**src/rtl/vga_timing_pkg.sv**
```systemverilog
// ---------------------------------------------------------------------------
// vga_timing_pkg
//   Shared 640x480@60 raster constants, the coordinate type and the run-state
//   encoding. The renderer takes ACTIVE_COLS/ACTIVE_ROWS from here as well, so
//   both sides of the pipeline agree on the visible area.
// ---------------------------------------------------------------------------
package vga_timing_pkg;

  // Coordinate width: 10 bits covers 0..799 columns and 0..524 rows.
  localparam int COORD_W = 10;

  localparam int ACTIVE_COLS   = 640;
  localparam int ACTIVE_ROWS   = 480;
  localparam int TOTAL_COLS    = 800;
  localparam int TOTAL_ROWS    = 525;
  localparam int H_FRONT_PORCH = 16;
  localparam int H_SYNC_WIDTH  = 96;
  localparam int V_FRONT_PORCH = 10;
  localparam int V_SYNC_WIDTH  = 2;

  typedef logic [COORD_W-1:0] coord_t;

  typedef enum logic {
    IDLE = 1'b0,
    RUN  = 1'b1
  } run_state_e;

  // True when lo <= value <= hi (unsigned coordinate compare).
  function automatic logic in_window(coord_t value, coord_t lo, coord_t hi);
    return (value >= lo) && (value <= hi);
  endfunction

endpackage

```
**src/rtl/sync_delay_line.sv**
```systemverilog
// ---------------------------------------------------------------------------
// sync_delay_line
//   WIDTH-bit shift register of DEPTH stages used to retime the raw sync
//   decodes so they line up with the renderer's registered colour outputs.
//   DEPTH = 0 is a straight wire. Every stage resets to all-ones, which is
//   the inactive level of the active-low syncs.
//
//   Ports:
//     i_Clk   pixel clock, rising edge
//     i_Rst   asynchronous, active-high reset
//     i_data  raw bits entering the line
//     o_data  bits delayed by DEPTH clocks
// ---------------------------------------------------------------------------
module sync_delay_line #(
  parameter int WIDTH = 2,
  parameter int DEPTH = 1
) (
  input  logic             i_Clk,
  input  logic             i_Rst,
  input  logic [WIDTH-1:0] i_data,
  output logic [WIDTH-1:0] o_data
);

  generate
    if (DEPTH == 0) begin : g_pass
      assign o_data = i_data;
    end else begin : g_shift
      logic [DEPTH-1:0][WIDTH-1:0] r_stage;

      // NOTE: every stage gets an explicit reset value; without it the
      // connector would see undefined sync levels until DEPTH clocks after
      // reset.
      always_ff @(posedge i_Clk or posedge i_Rst) begin
        if (i_Rst) begin
          r_stage <= '1;
        end else begin
          // NOTE: non-blocking assignments let every stage sample the old
          // value of its neighbour, so this really is a shift, not a copy.
          r_stage[0] <= i_data;
          for (int i = 1; i < DEPTH; i++) begin
            r_stage[i] <= r_stage[i-1];
          end
        end
      end

      assign o_data = r_stage[DEPTH-1];
    end
  endgenerate

endmodule

```
**src/rtl/vga_sync_gen.sv**
```systemverilog
// ---------------------------------------------------------------------------
// vga_sync_gen
//   Raster timing generator for the 640x480 pipeline. After reset a two-state
//   run FSM starts the column/row counters; active-video, frame-start and the
//   raw syncs are decoded from the registered counters, and the syncs are
//   retimed by SYNC_DELAY (0..4) clocks to match the renderer's colour
//   register.
//
//   Ports:
//     i_Clk          pixel clock, rising edge
//     i_Rst          asynchronous, active-high reset
//     o_col_num      current column, 0..TOTAL_COLS-1
//     o_row_num      current row, 0..TOTAL_ROWS-1
//     o_active       inside the visible area (aligned with the counters)
//     o_frame_start  one-cycle pulse at column 0, row 0
//     o_HSync        horizontal sync, active-low, delayed SYNC_DELAY clocks
//     o_VSync        vertical sync, active-low, delayed SYNC_DELAY clocks
// ---------------------------------------------------------------------------
module vga_sync_gen #(
  parameter int ACTIVE_COLS   = vga_timing_pkg::ACTIVE_COLS,
  parameter int ACTIVE_ROWS   = vga_timing_pkg::ACTIVE_ROWS,
  parameter int TOTAL_COLS    = vga_timing_pkg::TOTAL_COLS,
  parameter int TOTAL_ROWS    = vga_timing_pkg::TOTAL_ROWS,
  parameter int H_FRONT_PORCH = vga_timing_pkg::H_FRONT_PORCH,
  parameter int H_SYNC_WIDTH  = vga_timing_pkg::H_SYNC_WIDTH,
  parameter int V_FRONT_PORCH = vga_timing_pkg::V_FRONT_PORCH,
  parameter int V_SYNC_WIDTH  = vga_timing_pkg::V_SYNC_WIDTH,
  parameter int SYNC_DELAY    = 1
) (
  input  logic                               i_Clk,
  input  logic                               i_Rst,
  output logic [vga_timing_pkg::COORD_W-1:0] o_col_num,
  output logic [vga_timing_pkg::COORD_W-1:0] o_row_num,
  output logic                               o_active,
  output logic                               o_frame_start,
  output logic                               o_HSync,
  output logic                               o_VSync
);

  import vga_timing_pkg::*;

  localparam coord_t COL_LAST  = coord_t'(TOTAL_COLS - 1);
  localparam coord_t ROW_LAST  = coord_t'(TOTAL_ROWS - 1);
  localparam coord_t COL_VIS   = coord_t'(ACTIVE_COLS);
  localparam coord_t ROW_VIS   = coord_t'(ACTIVE_ROWS);
  localparam coord_t HS_FIRST  = coord_t'(ACTIVE_COLS + H_FRONT_PORCH);
  localparam coord_t HS_LAST   = coord_t'(ACTIVE_COLS + H_FRONT_PORCH + H_SYNC_WIDTH - 1);
  localparam coord_t VS_FIRST  = coord_t'(ACTIVE_ROWS + V_FRONT_PORCH);
  localparam coord_t VS_LAST   = coord_t'(ACTIVE_ROWS + V_FRONT_PORCH + V_SYNC_WIDTH - 1);

  run_state_e r_run;
  run_state_e run_next;
  logic       running;

  coord_t     r_col_num;
  coord_t     r_row_num;

  logic       hsync_raw;
  logic       vsync_raw;
  logic [1:0] sync_dly;

  // Run FSM: state register.
  always_ff @(posedge i_Clk or posedge i_Rst) begin
    if (i_Rst) begin
      r_run <= IDLE;
    end else begin
      r_run <= run_next;
    end
  end

  // Run FSM: next state. Leaves IDLE on the first edge after reset release
  // and stays in RUN until the next reset.
  always_comb begin
    // NOTE: defaulting every always_comb output first keeps any path that
    // forgets an assignment from inferring a latch.
    run_next = r_run;
    unique case (r_run)
      IDLE:    run_next = RUN;
      RUN:     run_next = RUN;
      default: run_next = IDLE;
    endcase
  end

  // Run FSM: output decode.
  always_comb begin
    running = (r_run == RUN);
  end

  // Raster counters. They hold at 0 in IDLE, so the first RUN cycle still
  // presents column 0, row 0.
  always_ff @(posedge i_Clk or posedge i_Rst) begin
    if (i_Rst) begin
      r_col_num <= '0;
      r_row_num <= '0;
    end else if (running) begin
      if (r_col_num == COL_LAST) begin
        r_col_num <= '0;
        if (r_row_num == ROW_LAST) begin
          r_row_num <= '0;
        end else begin
          r_row_num <= r_row_num + coord_t'(1);
        end
      end else begin
        r_col_num <= r_col_num + coord_t'(1);
      end
    end
  end

  // Decodes of the registered counters, all forced inactive while idle.
  always_comb begin
    o_active      = 1'b0;
    o_frame_start = 1'b0;
    hsync_raw     = 1'b1;
    vsync_raw     = 1'b1;
    if (running) begin
      o_active      = (r_col_num < COL_VIS) && (r_row_num < ROW_VIS);
      o_frame_start = (r_col_num == '0) && (r_row_num == '0);
      hsync_raw     = !in_window(r_col_num, HS_FIRST, HS_LAST);
      vsync_raw     = !in_window(r_row_num, VS_FIRST, VS_LAST);
    end
  end

  sync_delay_line #(
    .WIDTH (2),
    .DEPTH (SYNC_DELAY)
  ) u_sync_delay (
    .i_Clk  (i_Clk),
    .i_Rst  (i_Rst),
    .i_data ({hsync_raw, vsync_raw}),
    .o_data (sync_dly)
  );

  assign o_col_num = r_col_num;
  assign o_row_num = r_row_num;
  assign o_HSync   = sync_dly[1];
  assign o_VSync   = sync_dly[0];

endmodule

```
**config.mk**
```make
export PLATFORM = asap7
export DESIGN_NAME = vga_sync_gen
export DESIGN_NICKNAME = d
export VERILOG_FILES = /design/src/rtl/vga_timing_pkg.sv /design/src/rtl/sync_delay_line.sv /design/src/rtl/vga_sync_gen.sv
export SDC_FILE = /design/constraint.sdc
export NUM_CORES = 1
export LEC_CHECK = 0
export BUFFER_PORTS_ARGS = -buffer_cell BUFx2_ASAP7_75t_R
export CORE_MARGIN = 3
export CORE_UTILIZATION = 60
export CORNER = WC
export DETAILED_ROUTE_END_ITERATION = 7
export HOLD_SLACK_MARGIN = 3.0
export PLACE_DENSITY = 0.85
export RECOVER_POWER = 50
export SETUP_SLACK_MARGIN = 10.0
export SLEW_MARGIN = 20
export SYNTH_ARGS = -nofsm -noshare
export SYNTH_HDL_FRONTEND = slang
export SYNTH_SLANG_ARGS = --single-unit
```
**constraint.sdc**
```tcl
# times in ps, capacitances in fF
create_clock -name i_Clk -period 720 [get_ports i_Clk]
set_input_delay 72 -clock i_Clk [delete_from_list [all_inputs] [get_ports i_Clk]]
set_output_delay 72 -clock i_Clk [all_outputs]
set_load 1 [all_outputs]
```
==> key figures, run 1 <==
Run status
  • Run status: finished clean

STA
  • Fin Setup TNS: 0 ps
  • Slew Viols, Final: 0
  • Measured slew at the worst slew-check pin: 158 ps
  • Setup Skew: a little under 9 ps
  • Tcrit/Tclk final: 0.696
  • RSZ-0062 raised after global routing: no
  • Final Setup Violations: 0
  • Slew margin rel.: 0.507
  • Hold_ws: between 20 and 30 ps
  • Final hold vios: 0
  • Highest Clock Rate: 2000 MHz
  • Tmin final: 501 ps

Route
  • Antenna Nets Post-Route: 0
  • Routed wl M3: roughly 200 um
  • Post-DR wirelength/cell: between 1.5 and 2 um
  • Routed wire length: ~390 um
  • Drt pass-1 iters: 2
  • Residual DRC: 0
  • Via density: 6.38
  • M4 WL: between 50 and 60 um
  • Vias: roughly 1400
  • 1st-iter DRT viols: 44
  • WL M2: between 100 and 150 um

Pwr
  • P_int: between 0.04 and 0.05 mW
  • Worst vdd ir: between 0.002 and 0.0025 V
  • Leak Pwr: between 200 and 250 nW
  • Power share of the sequential group: 0.474
  • Psw: about 0.029 mW
  • Pwr/cell area: ~3300 nW/um^2
  • Power share of the combinational group: 0.355
  • Sw Ratio: 0.379
  • Clock share of power: 0.171
  • Power after layout: roughly 0.076 mW

GRT
  • GR Util M3: 0.0729
  • M4 Usage GRT: 0.0157
  • GR Util M2: 0.0653
  • Gr usage total: 0.0343
  • Grt peak-use layer: M3
  • Global route overflow: 0
  • First-pass GRT wire length: 614 um
  • Largest net degree at the start of global routing: 13
  • Vias in the first global route: 1268

Critical path
  • Crit path max fanout: 11
  • CP dominant cell by count: OR4x1
  • CP endpoint kind: flip-flop
  • Critical setup path kind: flip-flop to flip-flop
  • Critical Path RT: between 700 and 800 ps
  • Startpoint Class: flip-flop
  • Critical Path AT: 546 ps
  • Slowest Stage Delay on Critical Path: approximately 140 ps
  • Slowest cell on crit path: DFFASRHQNx1
  • CP Cell Sequence: OR4x1, OR5x1, OR4x1, XNOR2x2

Yosys
  • Synth Instances: around 130
  • Post-Syn Area: ~20 um^2
  • Commonest cells post-synth: DFFASRHQNx1 (23), INVx1 (23), XNOR2x2 (9)
  • Ranking of synthesized cells by area: DFFASRHQNx1 (44%), XNOR2x2 (7.4%), INVx1 (5.1%)
  • Netlist cell types: 29
  • Async set or reset register ratio after synthesis: 1.00
  • Post-synthesis register bit count: 23
  • Cell taking the most area after synthesis: DFFASRHQNx1
  • Synth warn: 1
  • Yosys top cell area share: 0.445
  • Avg Cell Area, Syn: roughly 0.15 um^2
  • Post-synthesis sequential area ratio: 0.445
  • Top_reg_cell synth: DFFASRHQNx1

Layout
  • Inserted Diodes: 0
  • Finished Layout Cells: ~220
  • Share of cells above drive strength 1: 0.331
  • Fillers: between 150 and 200
  • P&R area growth vs syn: 17.8%
  • Layout Utilization: 0.755
  • Net count, final: about 180

Run
  • Max-Cap Viols: 0

Floorplan
  • Die Span X: between 10 and 15 um
  • I/O pin count: 26
  • Die Ht: 11.7 um
  • Die Area: between 100 and 150 um^2
  • Initial core utilization: 0.640
  • Row count: 20
  • Core Footprint: 30.6 um^2

Placement
  • # placed instances: between 200 and 250
  • IO buf count: 25
  • HPWL after DPL: between 300 and 400 um
  • GP Congestion: 0.492

CTS
  • CTS Buffer Depth: 2
  • Clk pin slew, worst setup/hold paths: 61 ps
  • Post-CTS setup buffers: 0
  • CTS tree: done
  • Clock root cell: BUFx2
  • PostCTS Resize Cnt: 0
  • Hold buffer count at CTS: 0
  • Inserted Clock Buffers: 3
  • Sink Count: 23
  • H-tree Lvls: 1
  • Clock latency on the worst-skew pair: a little over 70 ps

Min path
  • Type of the worst min-delay path: primary input to asynchronous set/reset pin
[cells in the final DEF (no fill, tap or decap)]
master and instances:
OR5x1 6, AND4x1 7, XNOR2x2 9, DFFASRHQNx1 23, OAI21x1 3, AND3x1 6
XOR2x2 1, NAND3x1 1, AO21x1 3, OA21x2 2, AOI211x1 2, OR2x2 4
NOR2x1 4, OR5x2 3, OR4x1 4, NAND2x1 2, OR2x4 1, OA211x2 4
NOR3x1 2, INVx2 1, BUFx2 30, OR4x2 1, OR3x1 7, INVx1 23
TIEHIx1 24, AND2x2 2, XNOR2x1 2, OA31x2 1
[through the flow]
step | setup slack [ps] | cell area, um^2
2_1_floorplan | 299 | 20.6
3_3_place_gp | 242 | 22.9
3_5_place_dp | 235 | 22.9
4_1_cts | 222 | 23.2
5_1_grt | 215 | 23.1
6_report | 219 | 23.1
[power groups by stage]
stage | combinational [mW] | sequential, mW | clock, mW
2_1_floorplan | 0.0242 | 0.0334 | 0
3_3_place_gp | 0.0271 | 0.0364 | 0
3_5_place_dp | 0.0273 | 0.0367 | 0
4_1_cts | 0.0275 | 0.0360 | 0.0130
5_1_grt | 0.0287 | 0.0367 | 0.0139
6_report | 0.0270 | 0.0361 | 0.0130
[registers in the layout (all words and copies together) (netlist names)]
name                 flops
o_col_num               10
r_run                    1
o_row_num               10
u_sync_delay.o_data      2
[routing by layer]
metal  vias to the layer above  share of wire
M1                         518              -
M2                         743           0.30
M3                         109           0.52
M4                          20           0.13
M5                           0          0.048
M6                           0              0
M7                           -              0
[area by class of cell]
class | instances | area [um^2] | area share
multi-input combinational | 77 | 8.92 | 0.386
tap | 40 | 1.17 | 0.0505
tie | 24 | 1.05 | 0.0454
clock buffer | 4 | 0.292 | 0.0126
timing repair buffer | 26 | 1.90 | 0.0820
sequential | 23 | 8.72 | 0.377
inverter | 24 | 1.06 | 0.0461
[worst max-delay path, delay by kind of cell (launching register included)]
family / cells / cell delay [ps]
AND/OR/NAND/NOR: 3 / 287
flip-flops: 1 / 139
XOR/XNOR: 1 / 45
[path summary, 6_finish.rpt]
kind                               from                     end  slack, ps  depth (start not counted)
max                        o_col_num[0]            o_row_num[7]        219                          4
min                               i_Rst            o_row_num[5]         29                          2
max reg2reg                o_col_num[0]            o_row_num[7]        219                          4
min reg2reg                o_row_num[2]            o_row_num[2]        111                          1
max in group asynchronous         i_Rst  u_sync_delay.o_data[1]        537                          3
min in group i_Clk         o_row_num[2]            o_row_num[2]        111                          1
[kinds of logic after synthesis]
logic type | synth area share
AOI/OAI and AO/OA | 0.0944
xor gates and xnor gates | 0.0996
buffers and inverters | 0.0952
DFF | 0.445
other | 0.00223
and+or+nand+nor | 0.264
No activity file was read; power rests on OpenSTA's default activity.
==> inputs of run 2 (changes only) <==
Settings changed: ABC_AREA set to 1, CORE_UTILIZATION 60 to 52, PLACE_DENSITY 0.85 to 0.78.
Clock period 720 ps to 404 ps, I/O delays scaled along.
==> key figures, run 2 <==
Layout
  • Inserted Diodes: 0
  • Layout Utilization: 0.662
  • Commonest non-fill, non-tap cell in the layout: BUFx2
  • Share of cells above drive strength 1: 0.326
  • Finished Layout Cells: ~280
  • P&R area growth vs syn: 21.7%
  • Net count, final: between 200 and 250
  • Commonest non-fill, non-tap cells in the layout: BUFx2 (42), INVx1 (26), NOR2x1 (25)

STA
  • Slew Viols, Final: 0
  • Highest Clock Rate: 2410 MHz
  • Tmin final: 414 ps
  • Slew margin rel.: 0.487
  • Setup Skew: between 6 and 7 ps
  • Fin Setup TNS: -17.7 ps
  • Tcrit/Tclk final: 1.03
  • Fin worst setup slack: -10.3 ps
  • Final hold vios: 0
  • RSZ-0062 raised after global routing: yes
  • Hold_ws: 47.1 ps
  • Measured slew at the worst slew-check pin: 164 ps
  • Final Setup Violations: 2

Critical path
  • Startpoint Class: flip-flop
  • Slowest Stage Delay on Critical Path: 125 ps
  • CP endpoint kind: output pin
  • CP Cell Sequence: BUFx3, AND4x1, AND2x2, AND3x1, BUFx3
  • Crit path max fanout: 4
  • Slowest cell on crit path: DFFASRHQNx1
  • Critical path buffers and inverters: 2
  • CP dominant cell by count: BUFx3
  • Critical Path RT: around 360 ps
  • Worst R2R Setup Slack: approximately 25 ps
  • Critical Path AT: roughly 370 ps
  • Critical setup path kind: flip-flop to output pin
  • CP top delay family: flip-flops

Yosys
  • Post-synthesis sequential area ratio: 0.369
  • Ranking of synthesized cells by area: DFFASRHQNx1 (37%), NOR2x1 (9.3%), XOR2x2 (4.8%)
  • Post-Syn Area: about 24 um^2
  • Top_reg_cell synth: DFFASRHQNx1
  • Synth Instances: about 170
  • Avg Cell Area, Syn: ~0.14 um^2
  • Commonest cells post-synth: NOR2x1 (25), INVx1 (24), DFFASRHQNx1 (23)
  • Cell taking the most area after synthesis: DFFASRHQNx1
  • Post-synthesis register bit count: 23
  • Synth warn: 1
  • Netlist cell types: 29
  • Cell with the most instances after synthesis: NOR2x1
  • Async set or reset register ratio after synthesis: 1.00
  • Yosys top cell area share: 0.369

CTS
  • Clock latency on the worst-skew pair: 72 ps
  • Inserted Clock Buffers: 3
  • CTS tree: done
  • Clock root cell: BUFx2
  • CTS Buffer Depth: 2
  • H-tree Lvls: 1
  • Clk pin slew, worst setup/hold paths: 59 ps
  • Sink Count: 23

Placement
  • # placed instances: 270
  • GP Congestion: 0.510
  • HPWL after DPL: 380 um
  • IO buf count: 25

Run status
  • Failing checks: negative setup slack
  • Run status: finished, violations left

GRT
  • Gr usage total: 0.0366
  • Vias in the first global route: between 1500 and 2000
  • Global route overflow: 0
  • Largest net degree at the start of global routing: 24
  • First-pass GRT wire length: around 770 um

Route
  • Residual DRC: 0
  • Routed wire length: between 400 and 500 um
  • 1st-iter DRT viols: 26
  • Post-DR wirelength/cell: around 1.7 um
  • Antenna Nets Post-Route: 0
  • Drt pass-1 iters: 4
  • Via density: around 5.8
  • Vias: approximately 1700

Floorplan
  • Die Span X: 12.7 um
  • I/O pin count: 26
  • Row count: 24
  • Core Footprint: 43.4 um^2
  • Initial core utilization: 0.544
  • Die Ht: around 13 um
  • Die Area: 162 um^2

Pwr
  • Pwr/cell area: about 5200 nW/um^2
  • Power after layout: roughly 0.15 mW
  • Worst vdd ir: around 0.0016 V
  • Leak Pwr: between 300 and 400 nW

Min path
  • Type of the worst min-delay path: primary input to asynchronous set/reset pin

Run
  • Max-Cap Viols: 0
[run 2: kinds of logic after synthesis]
family | share of synthesized area
other | 0.00185
and+or+nand+nor | 0.391
xor gates and xnor gates | 0.0476
buffers and inverters | 0.0840
DFF | 0.369
AOI/OAI and AO/OA | 0.106
[run 2: timing repair]
item,CTS,global route
gates resized for setup,1,0
pin swaps,1,0
endpoints found under the hold margin,23,0
setup buffers,9,0
endpoints found under the setup margin,2,2
hold buffers,1,0
cloned,0,0
[run 2: path summary, 6_finish.rpt]
check	from	endpoint	cells after the start
worst min register to register	o_col_num[7]	o_col_num[7]	3
max in group asynchronous	i_Rst	u_sync_delay.o_data[1]	4
worst max register to register	o_col_num[2]	o_col_num[9]	6
worst min-delay path	i_Rst	o_col_num[0]	4
min in group i_Clk	o_col_num[7]	o_col_num[7]	3
worst max-delay path	o_col_num[9]	o_frame_start	5
[run 2: worst register-to-register path: stages, from the launching register on]
cell	delay, ps
DFFASRHQNx1	118
NOR2x1	52
AND3x1	81
NAND2x2	32
NOR2x1	32
NOR2x1	30
NOR2x2	17
[run 2: metrics by stage]
step	cell area, um^2	setup WS, ps
floorplan	24.6	61.0
global placement	27.8	44.3
detailed placement	27.8	42.4
CTS	28.9	-8.64
global route	28.7	-29.1
finish	28.7	-10.3
[run 2: metal layers]
layer,wire [um],track usage,vias up,share of wire
M1,-,-,642,-
M2,172,0.0773,902,0.36
M3,240,0.0760,83,0.50
M4,46,0.0129,23,0.097
M5,16,0.0101,0,0.034
M6,0,0,0,0
M7,0,0,-,0
[run 2: area by class of cell]
class / count / area [um^2]
clock buffer: 4 / 0.292
tie: 24 / 1.05
timing repair buffer: 41 / 3.09
tap: 48 / 1.40
sequential: 23 / 8.72
multi-input combinational: 114 / 12.7
fill: 260 / 14.7
inverter: 30 / 1.43
[run 2: where the power goes]
part	internal [mW]	switching [mW]
clock	0.00787	0.0158
sequential	0.0484	0.00738
combinational	0.0301	0.0405
